===== config.mk =====
export PLATFORM = ihp-sg13g2
export DESIGN_NAME = branch_predictor
export DESIGN_NICKNAME = d
export VERILOG_FILES = /design/src/rtl/branch_predictor_pkg.sv /design/src/rtl/branch_predictor_counter_update.sv /design/src/rtl/branch_predictor.sv
export SDC_FILE = /design/constraint.sdc
export NUM_CORES = 1
export LEC_CHECK = 0
export BUFFER_PORTS_ARGS = -buffer_cell sg13g2_buf_2
export CAP_MARGIN = 10
export CELL_PAD_IN_SITES_DETAIL_PLACEMENT = 1
export CELL_PAD_IN_SITES_GLOBAL_PLACEMENT = 2
export CORE_AREA = 24 24 217 363
export CTS_CLUSTER_DIAMETER = 80
export DETAILED_ROUTE_END_ITERATION = 8
export DIE_AREA = 0 0 241 387
export HOLD_SLACK_MARGIN = 0.1
export PLACE_DENSITY = 0.86
export SETUP_SLACK_MARGIN = 0.02
export SYNTH_ARGS = -nofsm -noshare
export SYNTH_HDL_FRONTEND = slang
export SYNTH_SLANG_ARGS = --single-unit
export TNS_END_PERCENT = 100

===== constraint.sdc =====
create_clock -name clk -period 6.7 [get_ports clk]
set_input_delay 0.335 -clock clk [delete_from_list [all_inputs] [get_ports clk]]
set_output_delay 0.335 -clock clk [all_outputs]
set_load 0.01 [all_outputs]

===== src/rtl/branch_predictor_pkg.sv =====
// Shared encodings and constants for the KGP-RISC fetch-side branch predictor.
// Latency: n/a (declarations and a pure combinational helper only).
// Backpressure: n/a.
package kgp_bp_pkg;

  // 2-bit saturating counter states; MSB is the taken prediction.
  typedef enum logic [1:0] {
    SNT = 2'b00,
    WNT = 2'b01,
    WT  = 2'b10,
    ST  = 2'b11
  } bht_cnt_e;

  localparam logic [1:0]  BHT_RESET = WNT;
  localparam logic [31:0] PC_STEP   = 32'd4;

  // Sequential successor of a branch, wrapping at the top of the address space.
  function automatic logic [31:0] fallthrough_pc(input logic [31:0] pc);
    return pc + PC_STEP;
  endfunction

endpackage


===== src/rtl/branch_predictor_counter_update.sv =====
// 2-bit saturating counter next-state: up on taken, down on not-taken, clamped at the ends.
// Latency: purely combinational.
// Backpressure: none; the caller decides whether the result is written.
module bp_counter_update
  import kgp_bp_pkg::*;
(
  input  logic [1:0] cur,
  input  logic       taken,
  output logic [1:0] nxt
);

  // Step one state toward the observed outcome, holding at SNT/ST.
  always_comb begin
    nxt = cur;
    case (cur)
      SNT:     nxt = taken ? WNT : SNT;
      WNT:     nxt = taken ? WT  : SNT;
      WT:      nxt = taken ? ST  : WNT;
      ST:      nxt = taken ? ST  : WT;
      default: nxt = cur;
    endcase
  end

endmodule


===== src/rtl/branch_predictor.sv =====
// Bimodal branch predictor: combinational BHT lookup for IF, training and redirect from EX.
// Latency: prediction 0 cycles; flush/redirect one cycle after a mispredicting resolution.
// Backpressure: none; resolutions arriving while flush is high are wrong-path and dropped.
module branch_predictor
  import kgp_bp_pkg::*;
#(
  parameter int IDX_BITS = 6,
  parameter int CNT_W    = 32
) (
  input  logic             clk,
  input  logic             rst,
  input  logic [31:0]      fetch_pc,
  output logic             pred_taken,
  input  logic             res_valid,
  input  logic [31:0]      res_pc,
  input  logic             res_taken,
  input  logic             res_pred_taken,
  input  logic [31:0]      res_target,
  output logic             flush,
  output logic [31:0]      redirect_pc,
  output logic [CNT_W-1:0] branch_count,
  output logic [CNT_W-1:0] mispredict_count
);

  localparam int ENTRIES = 1 << IDX_BITS;

  logic [1:0]          bht_q [ENTRIES];
  logic [1:0]          bht_d [ENTRIES];
  logic                flush_q, flush_d;
  logic [31:0]         redirect_pc_q, redirect_pc_d;
  logic [CNT_W-1:0]    branch_count_q, branch_count_d;
  logic [CNT_W-1:0]    mispredict_count_q, mispredict_count_d;

  logic [IDX_BITS-1:0] fetch_idx;
  logic [IDX_BITS-1:0] res_idx;
  logic                accepted;
  logic                mispredict;
  logic [1:0]          res_cnt_cur;
  logic [1:0]          res_cnt_nxt;

  // Word-aligned PCs: byte offset and bits above the table index do not select an entry.
  assign fetch_idx = fetch_pc[IDX_BITS+1:2];
  assign res_idx   = res_pc[IDX_BITS+1:2];

  // The cycle after a mispredict carries a wrong-path instruction in EX; ignore it.
  assign accepted   = res_valid & ~flush_q;
  assign mispredict = accepted & (res_taken != res_pred_taken);

  // Read-old: the prediction comes from the registered table, so a same-cycle write shows next cycle.
  assign pred_taken = bht_q[fetch_idx][1];

  assign res_cnt_cur = bht_q[res_idx];

  bp_counter_update u_cnt_update (
    .cur   (res_cnt_cur),
    .taken (res_taken),
    .nxt   (res_cnt_nxt)
  );

  // Table training: only the resolved entry moves, and only for accepted resolutions.
  always_comb begin
    bht_d = bht_q;
    if (accepted) begin
      bht_d[res_idx] = res_cnt_nxt;
    end
  end

  // Flush pulse, redirect target and statistics for the next cycle.
  always_comb begin
    flush_d            = mispredict;
    redirect_pc_d      = redirect_pc_q;
    branch_count_d     = branch_count_q;
    mispredict_count_d = mispredict_count_q;
    if (mispredict) begin
      redirect_pc_d      = res_taken ? res_target : fallthrough_pc(res_pc);
      mispredict_count_d = mispredict_count_q + CNT_W'(1);
    end
    if (accepted) begin
      branch_count_d = branch_count_q + CNT_W'(1);
    end
  end

  // State registers; reset drops any pending flush and reinitialises the whole table at once.
  always_ff @(posedge clk or posedge rst) begin
    if (rst) begin
      for (int i = 0; i < ENTRIES; i++) begin
        bht_q[i] <= BHT_RESET;
      end
      flush_q            <= 1'b0;
      redirect_pc_q      <= '0;
      branch_count_q     <= '0;
      mispredict_count_q <= '0;
    end else begin
      bht_q              <= bht_d;
      flush_q            <= flush_d;
      redirect_pc_q      <= redirect_pc_d;
      branch_count_q     <= branch_count_d;
      mispredict_count_q <= mispredict_count_d;
    end
  end

  assign flush            = flush_q;
  assign redirect_pc      = redirect_pc_q;
  assign branch_count     = branch_count_q;
  assign mispredict_count = mispredict_count_q;

  // Fetch PC bits outside the index field have no effect on the lookup.
  logic unused_fetch_bits;
  assign unused_fetch_bits = ^{fetch_pc[31:IDX_BITS+2], fetch_pc[1:0]};

endmodule


==> flow_summary.toml, run 1 <==
[global_routing]
overflow = 0
top_usage_layer = "Metal2"
metal4_usage = 0.00851
grt_pass1_vias = 14600
use_metal2 = 0.282
antenna_found_initial = 0
grtUsagemetal3 = 0.144
grt_max_degree = 9
grt_pass1_wl_um = 112000
grt.total_usage = 0.105

[cts]
cts.sinks = 225
ctsResizeCount = 0
clock_latency_ns = 0.27
tritoncts = "built"
cts_setup_buffers = 0
cts_buffers = 38
cts-htree-levels = 3
cts-root-buf = "buf_16"
cts_buffer_depth = 3
holdBufCountCts = 0
clk_pin_slew_worst_paths_ns = 0.02

[power]
sw_frac_of_total = 0.222
pwr-share-seq = 0.527
p_int_mw = 3.38
ir_worst_vdd_uv = 2810
clkPwrFrac = 0.315
p_comb_frac = 0.158
p_total_mw = 4.34
power.switching_uw = 963
power.density_nw_per_um2 = 141
p_leak_nw = 2120

[placement]
placed_area_um2 = 28800
dp.cells = 1959
place_congestion = 0.599
io_buffers = 172
dpl_worst_slack_ns = 2.73
dp_hpwl_um = 59600

[yosys]
synth_comb_area_leader = "simple AND/OR/NAND/NOR gates"
yosys.area_share.simple = 0.292
ys_ff_latch = 225
synthMuxAreaShare = 0.0724
ys_seq_area_frac = 0.400
ys_warn_count = 1
synthCells = 1736
avgSynthCellArea_um2 = 15.9
synth_nets = 1837
synth_compound_area_frac = 0.103
synth_xor_xnor_area_share = 0.0490
ys_types = 34
synth_area_um2 = 27600
synth_flop_cell = "dfrbpq_1"

[timing]
max_slew_margin = 0.630
hold_viol = 0
setup_tns_ns = 0
holdWs_ns = 0.282
slew_viol_final = 0
setup_viol = 0
fin_ws_ns = 2.94
fin_crit_sh = 0.561
rsz0062_at_grt = "no"
skew_ns = 0.00735
period_needed_ns = 3.76
worst_pin_slew_ns = 0.929
fmax_mhz = 266
drv_fanout = 0

[floorplan]
die_area_um2 = 93300
n_tap_cell = 0
rows = 89
initial_core_util = 0.424
die_w_um = 241
die_h_um = 387
pin_count = 199
core_um2 = 64900

[routing]
metal2_length_um = 40000
wl_metal4_um = 4900
drc = 0
routedWlPerCell_um = 37.5
drtPass1Iterations = 7
vias = 14600
drt_iter0_drc = 1083
antenna_left = 0
wl_metal3_um = 30100
via_per_inst = 7.31
wl_um = 75000

[status]
status = "completed"

[flow_run]
maxCapViolCount = 0

[cells_and_area]
fin_cells = 2002
fin_nets = 2100
layout-drive-gt1-share = 0.111
synthToLayoutAreaGrowth_pct = 11.4
fin_util = 0.473
diodes = 0
fin_area_um2 = 30700

[critical_path]
cp.buffers_inverters = 10
cp.arrival_ns = 3.90
crit_required_ns = 6.84
crit_slowest_cell = "a221oi_1"
path_common_cell = "buf_1"
path_max_fanout = 8
cp_top_family = "buffers and inverters"
timing.critical_path.cells = "buf_2 > buf_1 > buf_1 > buf_1 > mux4_1 > nand2b_1 > nand4_1 > a221oi_1 > buf_1 > buf_1 > buf_1 > buf_1 > buf_1 > buf_1 > a221oi_1 > or3_1"
cp-end-kind = "flip-flop"
slowest_delay_ns = 0.54
start_kind = "input port"
worst-setup-path-type = "input port to flip-flop"

[min_path]
hold_class = "flip-flop to flip-flop"
[flip-flops by register name (all words and copies together) (netlist names)]
register,count
mispredict_count,32
redirect_pc,32
branch_count,32
bht_q,128
flush,1
[logic make-up (layout without fill, tap and decap cells)]
group,count (synthesis),after routing
AND/OR/NAND/NOR,854,854
buffers and inverters,228,494
flip-flops,225,225
XOR/XNOR,93,93
AO/OA/AOI/OAI,269,269
multiplexers,67,67
[worst reg2reg max path, stage delays in order, from the launching register on]
cell and delay (ns):
dfrbpq_1 0.19, mux4_1 0.16, inv_1 0.06, a22oi_1 0.21, nand4_1 0.21, a221oi_1 0.55, buf_1 0.27, buf_1 0.15
buf_1 0.16, buf_1 0.19, buf_1 0.20, buf_1 0.20, a221oi_1 0.11, or3_1 0.16
[layer usage]
layer	up-vias	share of wire
Metal1	7013	-
Metal2	7079	0.53
Metal3	536	0.40
Metal4	6	0.065
Metal5	-	0.00043
[power by group through the flow]
| stage | clock (mW) | combinational, mW | sequential [mW] |
|---|---|---|---|
| finish | 1.37 | 0.686 | 2.29 |
| global route | 1.42 | 0.747 | 2.31 |
| CTS | 1.37 | 0.685 | 2.29 |
| detailed placement | 0 | 0.680 | 2.30 |
| global placement | 0 | 0.657 | 2.29 |
| floorplan | 0 | 0.461 | 2.28 |
[placed cells by master, fill, tap and decap left out]
cell type | Yosys | layout
xor2_1 | 28 | 28
nor3_2 | 1 | 1
o21ai_1 | 139 | 139
a21oi_1 | 54 | 54
nor4_2 | 2 | 2
nor2b_1 | 7 | 7
nand3b_1 | 3 | 3
buf_2 | 55 | 172
buf_16 | 0 | 42
nand4_1 | 18 | 18
nor2_1 | 42 | 42
a21o_1 | 4 | 4
nand2b_1 | 14 | 14
and3_1 | 14 | 14
nor3_1 | 115 | 115
mux4_1 | 39 | 39
xnor2_1 | 65 | 65
dfrbpq_1 | 225 | 225
nand2_1 | 241 | 241
a221oi_1 | 66 | 66
nor2_2 | 1 | 1
mux2_1 | 28 | 28
or2_1 | 3 | 3
and3_2 | 2 | 2
or3_1 | 128 | 128
and4_1 | 14 | 14
buf_1 | 105 | 262
nor4_1 | 72 | 72
nand3_1 | 129 | 129
a22oi_1 | 6 | 6
nor2b_2 | 2 | 2
inv_1 | 17 | 18
and2_1 | 46 | 46
[Yosys cell counts, types with 46 or more instances]
library cell,instances,area share
a21oi_1,54,0.018
dfrbpq_1,225,0.40
o21ai_1,139,0.046
and2_1,46,0.015
buf_2,55,0.018
buf_1,105,0.028
or3_1,128,0.059
nand2_1,241,0.063
nor3_1,115,0.038
nor4_1,72,0.028
nand3_1,129,0.042
a221oi_1,66,0.035
xnor2_1,65,0.034
[path summary, 6_finish.rpt]
path                                 startpoint                    to  slack [ns]  depth (start not counted)
max                                   res_pc[2]             bht_q[61]        2.94                         16
min                        mispredict_count[31]  mispredict_count[31]        0.28                          1
max reg2reg                           bht_q[60]             bht_q[61]        3.76                         13
min reg2reg                mispredict_count[31]  mispredict_count[31]        0.28                          1
max in group asynchronous                   rst            bht_q[114]        4.55                          9
min in group asynchronous                   rst   mispredict_count[8]        0.39                          2
[layout make-up]
cell class              count  area [um2]
repair buffers            434        3460
clock inverters             1        5.44
fillers                  4452       34200
multi-input cells        1283       14200
inverters                  17        92.5
flip-flops and latches    225       11000
clock buffers              42        1910
Note: power is estimated with default switching activity, not from simulation.
==> inputs of run 2 (changes only) <==
CORE_AREA = 24 24 224 376   (was 24 24 217 363)
DIE_AREA = 0 0 248 400   (was 0 0 241 387)
PLACE_DENSITY = 0.81   (was 0.86)
clock period = 3.79 ns   (was 6.7 ns; I/O delays follow)
==> flow_summary.toml, run 2 (synthesis gave the netlist of run 1 again) <==
[timing]
setup_tns_ns = 0
rsz0062_at_grt = "no"
fin_crit_sh = 0.703
hold_viol = 0
period_needed_ns = 2.67
slew_viol_final = 0
fmax_mhz = 375
skew_ns = 0.00940
worst_pin_slew_ns = 0.889
setup_viol = 0
max_slew_margin = 0.645
drv_fanout = 0

[global_routing]
antenna_found_initial = 0
grt_max_degree = 9
grt_pass1_vias = 14600
grt.total_usage = 0.0998
overflow = 0
grt_pass1_wl_um = 114000

[placement]
dp_hpwl_um = 60900
place_congestion = 0.591
io_buffers = 172

[power]
power.density_nw_per_um2 = 248
p_leak_nw = 2390
ir_worst_vdd_uv = 6870

[cts]
cts-htree-levels = 3
clock_latency_ns = 0.27
cts_buffers = 38
holdBufCountCts = 9
tritoncts = "built"
cts-root-buf = "buf_16"
cts.sinks = 225
cts_setup_buffers = 0
clk_pin_slew_worst_paths_ns = 0.02
ctsResizeCount = 0
cts_buffer_depth = 3

[cells_and_area]
fin_util = 0.445
layout-drive-gt1-share = 0.115
final_common_cell = "buf_1"
fill_cells = 4814
fin_nets = 2115
regMostFlops = "bht_q"
layout_common_cells = "buf_1 (259), nand2_1 (241), dfrbpq_1 (225)"
diodes = 0
synthToLayoutAreaGrowth_pct = 12.2
largest_reg_flops = 128

[critical_path]
worst-setup-path-type = "input port to flip-flop"
crit_required_ns = 3.94
cp.buffers_inverters = 7
cp-end-kind = "flip-flop"
slowest_delay_ns = 0.45
timing.critical_path.cells = "buf_2 > buf_1 > buf_1 > nor2_1 > and2_1 > nand2b_1 > nand4_1 > a221oi_1 > buf_2 > buf_1 > buf_1 > buf_1 > o21ai_1 > or3_1"
cp_top_family = "buffers and inverters"
start_kind = "input port"
rrSetupSlack_ns = 1.46
path_max_fanout = 8
path_common_cell = "buf_1"
cp.arrival_ns = 2.81
crit_slowest_cell = "a221oi_1"

[status]
status = "completed"

[floorplan]
rows = 92
core_um2 = 69400
initial_core_util = 0.397
die_area_um2 = 99200
die_w_um = 248
die_h_um = 400
n_tap_cell = 0
pin_count = 199

[routing]
routedWlPerCell_um = 37.8
drtPass1Iterations = 4
drc = 0
drt_iter0_drc = 1074
wl_um = 76300
via_per_inst = 7.24
vias = 14600
antenna_left = 0

[flow_run]
maxCapViolCount = 0

[min_path]
hold_class = "input port to flip-flop"
## run 2: cell types whose count changed in the layout (fill, tap and decap cells not counted), sizes merged
cell | before | now
buf | 476 | 482
dlygate4sd3 | 0 | 9
## run 2: through the flow
stage / std cells / worst slack (ns) / power [mW] / hold slack (ns) / instance area, um2
after floorplan: 1736 / 1.46 / 4.83 / 0.285 / 27600
after global placement: 1965 / 0.973 / 5.23 / 0.271 / 28900
after detailed placement: 1965 / 0.891 / 5.28 / 0.275 / 28900
after CTS: 2017 / 1.18 / 7.68 / 0.104 / 30900
after global routing: 2017 / 0.928 / 7.92 / 0.115 / 30900
final: 2017 / 1.12 / 7.67 / 0.155 / 30900
## run 2: cell type report
type | count | area, um2 | share of cell area
sequential | 225 | 11000 | 0.356
multi-input combinational | 1283 | 14200 | 0.460
clock inverter | 1 | 5.44 | 0.000176
inverter | 17 | 94.3 | 0.00305
timing repair buffer | 449 | 3670 | 0.119
clock buffer | 42 | 1910 | 0.0616
## run 2: layer usage
layer   global-route usage  wire length [um]
Metal2               0.270             41500
Metal3               0.135             30300
Metal4             0.00866              4430
Metal5                   0                32
## run 2: tightest hold or removal path, cell delays in order
cell and delay, ns:
buf_2 0.06, a21oi_1 0.08, o21ai_1 0.06
## run 2: path summary, 6_finish.rpt
path	startpoint	end	cells past startpoint
max	res_pc[5]	bht_q[90]	14
min	res_target[7]	redirect_pc[7]	3
max reg2reg	flush	bht_q[19]	9
min reg2reg	redirect_pc[12]	redirect_pc[12]	2
max in group asynchronous	rst	branch_count[12]	7
min in group asynchronous	rst	bht_q[52]	2
## run 2: report_power, final
part           total, mW  switching (mW)  internal, mW
Combinational       1.22           0.680         0.544
Sequential          4.05           0.226          3.82
Clock               2.40           0.787          1.61
Total               7.67            1.69          5.98
